File: config.mk
export PLATFORM = ihp-sg13g2
export DESIGN_NAME = uinst_squash_reg
export DESIGN_NICKNAME = d
export VERILOG_FILES = /design/src/rtl/uinst_pkg.sv /design/src/rtl/uinst_skid_buf.sv /design/src/rtl/uinst_squash_reg.sv
export SDC_FILE = /design/constraint.sdc
export NUM_CORES = 1
export LEC_CHECK = 0
export ABC_AREA = 1
export BUFFER_PORTS_ARGS = -buffer_cell sg13g2_buf_2
export CORE_ASPECT_RATIO = 0.75
export CORE_UTILIZATION = 45
export CTS_BUF_LIST = sg13g2_buf_16
export CTS_CLUSTER_SIZE = 6
export DETAILED_ROUTE_END_ITERATION = 10
export PLACE_DENSITY_LB_ADDON = 0.25
export SLEW_MARGIN = 20
export SYNTH_ARGS = -nofsm -noshare
export SYNTH_HDL_FRONTEND = slang
export SYNTH_SLANG_ARGS = --single-unit
File: constraint.sdc
create_clock -name clk -period 1 [get_ports clk]
set_input_delay 0.15 -clock clk [delete_from_list [all_inputs] [get_ports clk]]
set_output_delay 0.15 -clock clk [all_outputs]
set_load 0.1 [all_outputs]
File: src/rtl/uinst_pkg.sv
// Shared constants and types for the decode->execute microinstruction register.
//   UINST_W / PC_W / CNT_W : default widths of the word, micro-PC tag and squash counter
//   NOP_UINST              : word substituted for a squashed microinstruction
//   uinst_entry_t          : one held entry {uinst, upc, squashed} at default widths
//   occ_e                  : skid-buffer occupancy state
package uinst_pkg;

  localparam int unsigned UINST_W = 24;
  localparam int unsigned PC_W    = 8;
  localparam int unsigned CNT_W   = 8;

  localparam logic [UINST_W-1:0] NOP_UINST = '0;

  typedef struct packed {
    logic [UINST_W-1:0] uinst;
    logic [PC_W-1:0]    upc;
    logic               squashed;
  } uinst_entry_t;

  typedef enum logic [1:0] {
    OCC_EMPTY = 2'd0,
    OCC_ONE   = 2'd1,
    OCC_FULL  = 2'd2
  } occ_e;

endpackage

File: src/rtl/uinst_skid_buf.sv
// Two-entry FIFO (head + skid) with valid/ready on both sides and a flush.
//   clk, rst      : clock, synchronous active-high reset
//   flush         : empty the buffer; a same-edge write is dropped
//   i_wr_valid/o_wr_ready/i_wr_data : write side
//   o_rd_valid/i_rd_ready/o_rd_data : read side, head entry drives o_rd_data
module uinst_skid_buf
  import uinst_pkg::*;
#(
  parameter int unsigned       DATA_W   = 1,
  parameter logic [DATA_W-1:0] RST_DATA = '0
) (
  input  logic              clk,
  input  logic              rst,
  input  logic              flush,
  input  logic              i_wr_valid,
  output logic              o_wr_ready,
  input  logic [DATA_W-1:0] i_wr_data,
  output logic              o_rd_valid,
  input  logic              i_rd_ready,
  output logic [DATA_W-1:0] o_rd_data
);

  occ_e              r_occ;
  occ_e              w_occ_nxt;
  logic [DATA_W-1:0] r_head;
  logic [DATA_W-1:0] r_skid;
  logic              w_wr;
  logic              w_rd;
  logic              w_head_ld_in;
  logic              w_head_ld_skid;
  logic              w_skid_ld;

  // Ready depends only on registered occupancy, never on i_wr_valid.
  assign o_wr_ready = ~rst & (r_occ != OCC_FULL);
  assign o_rd_valid = (r_occ != OCC_EMPTY);
  assign o_rd_data  = r_head;
  assign w_wr       = i_wr_valid & o_wr_ready;
  assign w_rd       = o_rd_valid & i_rd_ready;

  // Occupancy state register.
  always_ff @(posedge clk) begin
    if (rst) r_occ <= OCC_EMPTY;
    else     r_occ <= w_occ_nxt;
  end

  // Next occupancy and data-register load enables.
  always_comb begin
    w_occ_nxt      = r_occ;
    w_head_ld_in   = 1'b0;
    w_head_ld_skid = 1'b0;
    w_skid_ld      = 1'b0;
    if (flush) begin
      w_occ_nxt = OCC_EMPTY;
    end else begin
      unique case (r_occ)
        OCC_EMPTY: begin
          if (w_wr) begin
            w_head_ld_in = 1'b1;
            w_occ_nxt    = OCC_ONE;
          end
        end
        OCC_ONE: begin
          if (w_wr && w_rd) begin
            w_head_ld_in = 1'b1;
          end else if (w_wr) begin
            w_skid_ld = 1'b1;
            w_occ_nxt = OCC_FULL;
          end else if (w_rd) begin
            w_occ_nxt = OCC_EMPTY;
          end
        end
        OCC_FULL: begin
          // Writes are blocked when full; a read promotes the skid entry.
          if (w_rd) begin
            w_head_ld_skid = 1'b1;
            w_occ_nxt      = OCC_ONE;
          end
        end
        default: w_occ_nxt = OCC_EMPTY;
      endcase
    end
  end

  // Head and skid data registers.
  always_ff @(posedge clk) begin
    if (rst) begin
      r_head <= RST_DATA;
      r_skid <= RST_DATA;
    end else begin
      if (w_head_ld_in)        r_head <= i_wr_data;
      else if (w_head_ld_skid) r_head <= r_skid;
      if (w_skid_ld)           r_skid <= i_wr_data;
    end
  end

endmodule

File: src/rtl/uinst_squash_reg.sv
// Decode->execute microinstruction pipeline register with squash substitution.
//   clk, rst                       : clock, synchronous active-high reset
//   in_valid/in_ready/in_uinst/in_upc : word from the microinstruction ROM
//   is_void                        : replace the word accepted at this edge with NOP_UINST
//   flush                          : discard all held words and any same-edge accept
//   out_valid/out_ready/out_uinst/out_upc/out_squashed : head word toward execute
//   squash_cnt                     : saturating count of squashed accepts since reset
module uinst_squash_reg
  import uinst_pkg::*;
#(
  parameter int unsigned        UINST_W   = uinst_pkg::UINST_W,
  parameter int unsigned        PC_W      = uinst_pkg::PC_W,
  parameter logic [UINST_W-1:0] NOP_UINST = uinst_pkg::NOP_UINST,
  parameter int unsigned        CNT_W     = uinst_pkg::CNT_W
) (
  input  logic               clk,
  input  logic               rst,
  input  logic               in_valid,
  output logic               in_ready,
  input  logic [UINST_W-1:0] in_uinst,
  input  logic [PC_W-1:0]    in_upc,
  input  logic               is_void,
  input  logic               flush,
  output logic               out_valid,
  input  logic               out_ready,
  output logic [UINST_W-1:0] out_uinst,
  output logic [PC_W-1:0]    out_upc,
  output logic               out_squashed,
  output logic [CNT_W-1:0]   squash_cnt
);

  typedef struct packed {
    logic [UINST_W-1:0] uinst;
    logic [PC_W-1:0]    upc;
    logic               squashed;
  } entry_t;

  localparam int unsigned    ENTRY_W = $bits(entry_t);
  localparam entry_t         RST_ENTRY = '{uinst: NOP_UINST, upc: '0, squashed: 1'b0};
  localparam logic [CNT_W-1:0] CNT_MAX = '1;

  entry_t           w_wr_entry;
  entry_t           w_rd_entry;
  logic             w_acc;
  logic [CNT_W-1:0] r_cnt;

  // Squash substitution on the write side; the tag always passes through.
  always_comb begin
    w_wr_entry.uinst    = is_void ? NOP_UINST : in_uinst;
    w_wr_entry.upc      = in_upc;
    w_wr_entry.squashed = is_void;
  end

  uinst_skid_buf #(
    .DATA_W   (ENTRY_W),
    .RST_DATA (RST_ENTRY)
  ) u_skid (
    .clk        (clk),
    .rst        (rst),
    .flush      (flush),
    .i_wr_valid (in_valid),
    .o_wr_ready (in_ready),
    .i_wr_data  (w_wr_entry),
    .o_rd_valid (out_valid),
    .i_rd_ready (out_ready),
    .o_rd_data  (w_rd_entry)
  );

  assign out_uinst    = w_rd_entry.uinst;
  assign out_upc      = w_rd_entry.upc;
  assign out_squashed = w_rd_entry.squashed;

  // A flushed accept never reaches the buffer, so it is not counted either.
  assign w_acc = in_valid & in_ready & ~flush;

  // Saturating squash counter; survives flush.
  always_ff @(posedge clk) begin
    if (rst)                                      r_cnt <= '0;
    else if (w_acc && is_void && r_cnt != CNT_MAX) r_cnt <= r_cnt + CNT_W'(1);
  end

  assign squash_cnt = r_cnt;

endmodule

==> impl_metrics.tcl, run 1 <==
set metrics [dict create \
    critPathMostFrequentCell "nand2_2" \
    cts.sinks 76 \
    drive_above_1_share_pct 27.9 \
    synth-seq-area-share_pct 53.8 \
    ff2ff_path_depth 10 \
    synth_top_area_cell "dfrbpq_1" \
    setup.worst_path.end_class "flop" \
    floorplan.initialDensity_pct 45.9 \
    place_area_sq_um 8800 \
    min_period_ns 1.08 \
    violations "fanout limit, setup timing" \
    dp_hpwl_um 11100 \
    cts_root_buffer "buf_16" \
    cpPeakStageDelay_ns 0.20 \
    p_leak_nw 375 \
    fin_nets 730 \
    htree_levels 4 \
    fin_hold_ws_ns 0.123 \
    wl_um 15400 \
    hold_viol 0 \
    ys_types 24 \
    fin_skew_ns 0.00439 \
    rows 28 \
    place_inst 652 \
    via_per_inst 5.29 \
    fp.dieArea_sq_um 25400 \
    tightest_slew_ns 0.226 \
    final_antenna_net_count 0 \
    clk_pin_slew_ns 0.03 \
    num_antenna_cells 0 \
    synth_cells 451 \
    drv_fanout 1 \
    drv_slew 0 \
    cts_tree "done" \
    clockBufferDepth 2 \
    firstDrtPassIters 4 \
    antenna_found_initial 0 \
    fin_crit_sh_pct 108 \
    tap_cells 0 \
    insertion_delay_ns 0.21 \
    crit_chain "inv_4 > nand2_2 > nand3_1 > buf_1 > nor2_2 > buf_2 > nand2_2 > buf_4 > o21ai_1 > a21oi_1" \
    final_util_pct 69.4 \
    rsz0062_at_grt "yes" \
    place_congestion 0.518 \
    syn_to_final_growth_pct 51.3 \
    dieWidth_um 178 \
    yosysTopAreaCellShare_pct 53.8 \
    hold_path_depth 3 \
    io_buffers 80 \
    setup_viol 72 \
    syn_area_sq_um 6920 \
    maxCapViolations 0 \
    n_fill_cell 719 \
    vias 3728 \
    regArea_sq_um 3740 \
    powerDensity_nw_per_um2 801 \
    criticalPathCategory "flop to flop" \
    io_pins 81 \
    crit_arrival_ns 1.17 \
    grt_pass1_vias 3893 \
    grt_max_degree 17 \
    drc 0 \
    syn_avg_cell_area_sq_um 15.3 \
    synth_warnings 1 \
    slew_headroom_pct 91.0 \
    layout_setup_ws_ns -0.0835 \
    cts_buffers 17 \
    grt_overflow 0 \
    design_area_sq_um 10500 \
    path_max_fanout 8 \
    grt_pass1_wl_um 24100 \
    peakVddDrop_uv 8120 \
    die_h_um 142 \
    required_ns 1.09 \
    ys_top_cells_by_area "dfrbpq_1 54%, a21oi_1 12%, o21ai_1 5.4%" \
    status "finished, violations left" \
    routedWlPerCell_um 21.8 \
    drtIter0Drc 186 \
    startpoint_type "flop" \
    total_power_mw 8.39 \
    instances_no_fill 705 \
    multi_input_area_sq_um 2870 \
    synth_seq_cells 76 \
    fmax_ghz 0.923 \
    cts_hold_buffers 0 \
    coreArea_sq_um 15100 \
    hp-class "primary input to flop" \
    slowest_stage "dfrbpq_2" \
    grt_usage_pct 8.31 \
]
[worst paths after layout]
path	startpoint	to	slack, ns
max	u_skid.r_occ[0]	u_skid.r_skid[17]	-0.08
min	in_upc[3]	u_skid.r_skid[4]	0.12
max reg2reg	u_skid.r_occ[0]	u_skid.r_skid[17]	-0.08
min reg2reg	u_skid.r_skid[14]	u_skid.r_skid[14]	0.29
[stage by stage]
stage / setup TNS [ns] / setup slack (ns)
floorplan: -0.770 / -0.131
global placement: -1.55 / -0.0451
detailed placement: -2.95 / -0.0827
CTS: -2.79 / -0.0710
global route: -9.64 / -0.201
finish: -3.60 / -0.0835
[sequential cells by signal (all words and copies together) (netlist names)]
register          flops
squash_cnt            8
u_skid.r_occ          2
u_skid.r_skid        33
u_skid.o_rd_data     33
[where the power goes]
| part | switching [mW] | internal, mW | total, mW |
|---|---|---|---|
| Combinational | 0.400 | 0.205 | 0.605 |
| Sequential | 0.0192 | 4.19 | 4.21 |
| Clock | 1.08 | 2.50 | 3.57 |
| Total | 1.49 | 6.89 | 8.39 |
[worst max-delay path, delay by kind of cell, from the launching register on]
| kind | cells | cell delay [ns] |
|---|---|---|
| buffers and inverters | 4 | 0.34 |
| and+or+nand+nor | 4 | 0.28 |
| DFF | 1 | 0.20 |
| AOI/OAI and AO/OA | 2 | 0.15 |
[cell type report]
| class | instances | share of cell area (%) |
|---|---|---|
| tie cells | 76 | 5.27 |
| clock inverters | 15 | 0.780 |
| inverters | 30 | 1.87 |
| repair buffers | 180 | 21.6 |
| flip-flops and latches | 76 | 35.7 |
| multi-input cells | 311 | 27.4 |
| clock buffers | 17 | 7.37 |
[metal layers]
| layer | vias to the layer above | routed length [um] | GRT usage (%) | part of all wire [%] |
|---|---|---|---|---|
| Metal5 | - | 0 | 0 | 0 |
| Metal4 | 0 | 409 | 0.218 | 2.7 |
| Metal3 | 75 | 6970 | 13.8 | 45 |
| Metal2 | 1668 | 7980 | 19.9 | 52 |
| Metal1 | 1985 | - | - | - |
[synthesized netlist by cell type (all sizes together)]
master,count
nand2,53
o21ai,41
dfrbpq,76
tiehi,1
nor3,20
nor2,35
nand4,2
buf,33
xor2,1
nand3,27
a21oi,91
xnor2,2
nand2b,2
inv,30
and2,1
nor2b,36
[cells by family (layout without fill, tap and decap cells)]
kind of cell              count (synthesis)  count (layout)  share of synthesized area, %
DFF                                      76              76                          53.8
xor gates and xnor gates                  3               3                         0.629
AOI/OAI and AO/OA                       132             132                          17.3
buffers and inverters                    63             242                          7.05
and+or+nand+nor                         176             176                          21.1
other                                     1              76                         0.105
[placed cells by master, fill, tap and decap left out]
master    synthesis  final
a21oi_1          91     81
buf_4             4      8
nor3_1           20     15
and2_1            1      1
nand4_1           2      2
buf_1            15     54
nand3_1          27     27
nand2_1          50     33
inv_1            27     41
a21oi_2           0     10
nor2_1           34     31
o21ai_1          41     41
inv_4             0      1
dfrbpq_2          0      8
xor2_1            1      1
buf_16            0     29
inv_8             1      2
nor2b_2           1      3
buf_8             1     17
buf_2            13     89
nor2_2            1      4
tiehi             1     76
dfrbpq_1         76     68
inv_2             2      1
nor3_2            0      5
nor2b_1          35     33
nand2_2           3     20
xnor2_1           2      2
nand2b_1          2      2
[timing repair]
item | 4_1_cts | 5_1_grt
setup buffers | 9 | 12
endpoints found under the hold margin | 0 | 0
resized for setup | 52 | 36
setup endpoints to repair | 65 | 76
pin swaps | 18 | 13
Note: power is estimated with default switching activity, not from simulation.
==> run 2, diff against run 1 <==
--- a/config.mk
+++ b/config.mk
@@ -5,8 +5,8 @@
 export SDC_FILE = /design/constraint.sdc
 export NUM_CORES = 1
 export LEC_CHECK = 0
-export ABC_AREA = 1
 export BUFFER_PORTS_ARGS = -buffer_cell sg13g2_buf_2
+export CAP_MARGIN = 20
 export CORE_ASPECT_RATIO = 0.75
 export CORE_UTILIZATION = 45
 export CTS_BUF_LIST = sg13g2_buf_16
@@ -16,4 +16,5 @@
 export SLEW_MARGIN = 20
 export SYNTH_ARGS = -nofsm -noshare
 export SYNTH_HDL_FRONTEND = slang
+export SYNTH_HIERARCHICAL = 1
 export SYNTH_SLANG_ARGS = --single-unit
==> run 2 against run 1 <==
Against the previous run:
- the run still ends with fanout limit, setup timing unresolved
- clock-buffer cell count stayed put
- non-clock buffer count is 10 lower
- first-iteration DRC count is 17% lower
- synthesized cell count is 12% lower
- cell count is 9.6% lower
- via count is 7.8% lower
- sequential power hardly changed
- clock power hardly changed
- highest routed layer unchanged
==> impl_metrics.tcl, run 2 <==
set metrics [dict create \
    ys_top_cells_by_area "dfrbpq_1 53%, nand2_1 7.3%, a21oi_2 6.2%" \
    drc 0 \
    rows 28 \
    drv_fanout 1 \
    maxCapViolations 0 \
    clockBufferDepth 2 \
    fin_skew_ns 0.00871 \
    grt_pass1_vias 3525 \
    synth_ff_type "dfrbpq_1" \
    grt_pass1_wl_um 22800 \
    synth_seq_cells 76 \
    slew_headroom_pct 89.9 \
    setup_viol 40 \
    final_cell_mix "98 x buf_2, 76 x tiehi, 74 x dfrbpq_1" \
    path_max_fanout 6 \
    cts_root_buffer "buf_16" \
    antenna_found_initial 0 \
    cts_tree "done" \
    synth_top_area_cell "dfrbpq_1" \
    die_h_um 143 \
    io_buffers 80 \
    drt-metal2-wl_um 8140 \
    rsz0062_at_grt "yes" \
    setup.worst_path.end_class "flop" \
    routedWlPerCell_um 23.3 \
    drv_slew 0 \
    min_period_ns 1.05 \
    layout_commonest_cell "buf_2" \
    fin_crit_sh_pct 105 \
    via_per_inst 5.40 \
    synth_warnings 4 \
    vias 3438 \
    status "finished, violations left" \
    final_util_pct 67.1 \
    floorplan.initialDensity_pct 46.1 \
    firstDrtPassIters 4 \
    p_leak_nw 390 \
    insertion_delay_ns 0.21 \
    cts.sinks 76 \
    criticalPathCategory "flop to flop" \
    ys_types 30 \
    syn_avg_cell_area_sq_um 17.7 \
    syn_area_sq_um 7010 \
    syn_to_final_growth_pct 45.4 \
    place_congestion 0.490 \
    drtIter0Drc 155 \
    num_antenna_cells 0 \
    dr_wl_metal3_um 6500 \
    dp_hpwl_um 10900 \
    grt_overflow 0 \
    powerDensity_nw_per_um2 813 \
    startpoint_type "flop" \
    final_antenna_net_count 0 \
    drive_above_1_share_pct 39.4 \
    io_pins 81 \
    grt_usage_pct 7.86 \
    wl_metal4_um 213 \
    synth-seq-area-share_pct 53.1 \
    synth.most_common_cell "dfrbpq_1" \
    fmax_ghz 0.949 \
    htree_levels 4 \
    cts_hold_buffers 0 \
    synth_cells 395 \
    hold_viol 0 \
    tap_cells 0 \
    dieWidth_um 179 \
    fin_nets 663 \
    grt_max_degree 17 \
    yosysTopAreaCellShare_pct 53.1 \
    required_ns 1.08 \
    violations "fanout limit, setup timing" \
    clk_pin_slew_ns 0.02 \
    peakVddDrop_uv 33900 \
    fp.dieArea_sq_um 25600 \
    total_power_mw 8.28 \
    tightest_slew_ns 0.253 \
    wl_um 14900 \
    layout_setup_ws_ns -0.0536 \
    cts_buffers 17 \
    coreArea_sq_um 15200 \
    crit_arrival_ns 1.14 \
    hp-class "primary input to flop" \
    synth_common_cells "76 x dfrbpq_1, 70 x nand2_1, 43 x a21oi_1" \
]
## run 2: cell count changes in the layout (fill, tap and decap cells not counted), moves of 9 or more
| cell | change |
|---|---|
| buf_16 | -9 |
| buf_1 | -12 |
| nand3_1 | -23 |
| nand2_2 | +12 |
| a21oi_1 | -62 |
| o21ai_1 | -39 |
| nor3_1 | -12 |
| nand3b_1 | +33 |
| a22oi_1 | +33 |
| nor2_1 | -26 |
| inv_1 | -24 |
| buf_2 | +9 |
| a21oi_2 | +44 |
## run 2: final timing paths
path,from,endpoint,slack (ns),cells past startpoint
min,in_upc[1],u_skid/r_skid[2],0.12,3
max reg2reg,u_skid/r_occ[1],u_skid/r_skid[0],-0.05,8
min reg2reg,u_skid/r_skid[13],u_skid/r_skid[13],0.30,2
max,u_skid/r_occ[1],u_skid/r_skid[0],-0.05,8
## run 2: cell families (layout without fill, tap and decap cells)
| kind of cell | after synthesis | count (layout) | synth area share [%] |
|---|---|---|---|
| DFF | 76 | 76 | 53.1 |
| and+or+nand+nor | 170 | 170 | 22.8 |
| buffers and inverters | 37 | 205 | 6.22 |
| muxes | 1 | 1 | 0.259 |
| other | 2 | 76 | 0.207 |
| AOI/OAI and AO/OA | 109 | 109 | 17.4 |
## run 2: through the flow
step                instances  cell area [sq um]  hold WS [ns]  setup TNS, ns  setup slack, ns
CTS                       627               9840         0.107         -0.387          -0.0354
global placement          588               8760         0.287          -1.81          -0.0695
floorplan                 469               7730         0.210          -4.35           -0.405
detailed placement        588               8760         0.292          -3.41          -0.0998
global route              637              10200        0.0992          -5.19           -0.122
finish                    637              10200         0.120          -1.28          -0.0536
## run 2: what timing repair did
item,CTS,global route
hold endpoints to repair,0,0
endpoints found under the setup margin,58,75
pin swaps,5,18
setup buffers,8,10
resized for setup,26,46
## run 2: final cells by class
type | instances | area, sq um
Clock buffer | 17 | 771
Timing Repair Buffer | 170 | 1910
Sequential cell | 76 | 3730
Inverter | 4 | 23.6
Multi-Input combinational cell | 280 | 3130
Fill cell | 733 | 5000
Clock inverter | 14 | 76.2
Tie cell | 76 | 552
## run 2: power by group
part	total, mW	switching (mW)	internal (mW)
combinational	0.517	0.334	0.184
sequential	4.18	0.0142	4.17
clock	3.58	1.09	2.49
## run 2: metal layers
layer	up-vias	track usage, %	part of all wire [%]
Metal3	50	12.3	44
Metal1	1841	-	-
Metal5	-	0	0
Metal2	1547	20.0	55
Metal4	0	0	1.4
## run 2: critical path, stage by stage, from the launching register on
cell	delay (ns)
dfrbpq_2	0.19
nand2b_2	0.12
buf_1	0.08
nor4_2	0.11
buf_2	0.12
buf_8	0.08
buf_8	0.08
nand2_1	0.07
a21oi_1	0.07
==> run 3, diff against run 2 <==
--- a/config.mk
+++ b/config.mk
@@ -16,5 +16,4 @@
 export SLEW_MARGIN = 20
 export SYNTH_ARGS = -nofsm -noshare
 export SYNTH_HDL_FRONTEND = slang
-export SYNTH_HIERARCHICAL = 1
 export SYNTH_SLANG_ARGS = --single-unit
==> run 3 against run 2 <==
Against the previous run:
- the flow still finishes with violations (fanout limit, setup timing)
- sequential share of layout area down 0.66 points
- clock skew down 0.0037 ns
- flip-flop and latch count unchanged
- via count up 10%
- non-clock buffer count up 12
- synthesized cell count up 9.1%
- register-to-register slack about the same
- fmax up 0.85%
- first-iteration DRC count up 81%
- utilization up 0.12 points
- combinational power up 19%
- critical path type unchanged
- largest cell class unchanged
- highest routed layer unchanged
==> impl_metrics.tcl, run 3 <==
set metrics [dict create \
    routedWlPerCell_um 24.0 \
    insertion_delay_ns 0.21 \
    criticalPathCategory "flop to flop" \
    critPathMostFrequentCell "buf_8" \
    ys_top_cells_by_area "dfrbpq_1 51%, a21oi_2 6.0%, nand3_1 4.9%" \
    peakVddDrop_uv 10400 \
    min_period_ns 1.04 \
    drc 0 \
    hp-class "primary input to flop" \
    cts_buffers 17 \
    dieWidth_um 182 \
    crit_family "buffers and inverters" \
    dp_hpwl_um 12300 \
    power.share.clock_pct 42.4 \
    drv_slew 0 \
    synth_simple_gate_area_share_pct 28.0 \
    syn_to_final_growth_pct 43.2 \
    clk_pin_slew_ns 0.02 \
    sw_frac_of_total_pct 17.8 \
    crit_arrival_ns 1.12 \
    yosysTopAreaCellShare_pct 51.2 \
    status "finished, violations left" \
    firstDrtPassIters 4 \
    fin_nets 708 \
    vias 3783 \
    drtIter0Drc 281 \
    tap_cells 0 \
    wl_um 16400 \
    grt_pass1_vias 3978 \
    final_antenna_net_count 0 \
    synth_cells 431 \
    drv_fanout 1 \
    synth-compound-area-share_pct 14.0 \
    fin_hold_ws_ns 0.115 \
    layout_setup_ws_ns -0.0447 \
    fmax_ghz 0.957 \
    via_per_inst 5.54 \
    path_max_fanout 6 \
    io_pins 81 \
    grt_max_degree 17 \
    antenna_found_initial 0 \
    fin_skew_ns 0.00505 \
    setup.worst_path.end_class "flop" \
    synth_common_cells "76 x dfrbpq_1, 39 x nand3_1, 37 x nand2_1" \
    rows 28 \
    required_ns 1.07 \
    cpPeakStageDelay_ns 0.19 \
    place_congestion 0.499 \
    n_fill_cell 741 \
    maxCapViolations 0 \
    drive_above_1_share_pct 34.3 \
    grt_pass1_wl_um 25700 \
    violations "fanout limit, setup timing" \
    cts_hold_buffers 0 \
    powerDensity_nw_per_um2 805 \
    tightest_slew_ns 0.234 \
    synth-seq-area-share_pct 51.2 \
    combinationalPowerShare_pct 7.3 \
    synth_warnings 1 \
    final_cell_mix "97 x buf_2, 76 x tiehi, 67 x dfrbpq_1" \
    io_buffers 80 \
    clockBufferDepth 2 \
    syn_avg_cell_area_sq_um 16.9 \
    final.setup.tns_ns -0.325 \
    regArea_sq_um 3740 \
    die_h_um 145 \
    p_leak_nw 401 \
    layout_commonest_cell "buf_2" \
    synth_seq_cells 76 \
    synth.most_common_cell "dfrbpq_1" \
    p_sw_mw 1.49 \
    rsz0062_at_grt "yes" \
    synth_xor_xnor_area_share_pct 0 \
    hold_viol 0 \
    multi_input_area_sq_um 3220 \
    slowest_stage "dfrbpq_2" \
    slew_headroom_pct 90.7 \
    setup_viol 26 \
    synth.area.mux_share_pct 1.25 \
    fin_crit_sh_pct 104 \
    num_antenna_cells 0 \
    crit_buf_inv 3 \
    cts_root_buffer "buf_16" \
    p_int_mw 6.89 \
    htree_levels 4 \
    cts.sinks 76 \
    syn_area_sq_um 7270 \
    grt_usage_pct 8.42 \
    ys_types 28 \
    startpoint_type "flop" \
    coreArea_sq_um 15500 \
    synth_top_area_cell "dfrbpq_1" \
    floorplan.initialDensity_pct 46.9 \
    grt_overflow 0 \
    sequentialPowerShare_pct 50.2 \
    fp.dieArea_sq_um 26400 \
    synth_comb_area_leader "simple AND/OR/NAND/NOR gates" \
    crit_chain "buf_2 > nand2b_2 > buf_8 > nor2_2 > buf_8 > a22oi_1 > a21oi_1" \
    synth_ff_type "dfrbpq_1" \
    cts_tree "done" \
]
## run 3: changes by cell type after synthesis, sizes merged, moves of 14 or more
| cell | change |
|---|---|
| a21oi | -17 |
| a22oi | -16 |
| and3 | +15 |
| nand3 | +35 |
| nand3b | -32 |
| nor2 | +16 |
| nor3 | +14 |
| o21ai | +16 |
## run 3: per-stage QoR
stage	utilization (%)	std cells	power, mW	setup slack [ns]	area (sq um)
floorplan	-	506	4.63	-0.159	7850
global placement	58.5	634	4.81	-0.0501	9070
detailed placement	58.5	634	4.82	-0.0675	9070
CTS	64.7	674	8.40	-0.0406	10000
global route	67.2	683	8.61	-0.0952	10400
finish	67.2	683	8.38	-0.0447	10400
## run 3: what timing repair did
item                       in CTS  in global routing
pin swaps                       8                 10
setup endpoints to repair      22                 75
resized for setup               9                 40
setup buffers                   8                  9
## run 3: final timing paths
check	startpoint	end	slack [ns]	cells past startpoint
setup / recovery	u_skid.r_occ[1]	u_skid.o_rd_data[21]	-0.04	7
hold / removal	in_upc[2]	u_skid.r_skid[3]	0.12	3
setup reg to reg	u_skid.r_occ[1]	u_skid.o_rd_data[21]	-0.04	7
hold reg to reg	u_skid.o_rd_data[28]	u_skid.o_rd_data[28]	0.30	2
## run 3: area by class of cell
| type | count | area share [%] |
|---|---|---|
| repair buffers | 182 | 19.6 |
| flip-flops and latches | 76 | 35.9 |
| clock inverters | 15 | 0.784 |
| clock buffers | 17 | 7.41 |
| multi-input cells | 314 | 30.9 |
| tie cells | 76 | 5.30 |
| inverters | 3 | 0.157 |
## run 3: power by group through the flow
stage / sequential (mW) / clock, mW / combinational [mW]
after global placement: 4.24 / 0 / 0.572
final: 4.21 / 3.56 / 0.616
after floorplan: 4.39 / 0 / 0.239
after CTS: 4.21 / 3.60 / 0.590
after detailed placement: 4.24 / 0 / 0.580
after global routing: 4.21 / 3.74 / 0.663
## run 3: cell families after synthesis
group | Yosys count
simple gates | 218
compound gates | 91
flops | 76
buf+inv | 40
mux | 5
other cells | 1
## run 3: layer usage
metal / routed length [um] / vias to the layer above / global-route usage [%]
Metal1: - / 1967 / -
Metal2: 8550 / 1726 / 20.7
Metal3: 7410 / 90 / 13.8
Metal4: 451 / 0 / 0
Metal5: 0 / - / 0
## run 3: tightest hold or removal path, delay by kind of cell
kind / cells / cell delay (ns)
AO/OA/AOI/OAI: 1 / 0.04
AND/OR/NAND/NOR: 1 / 0.03
buffers and inverters: 1 / 0.06
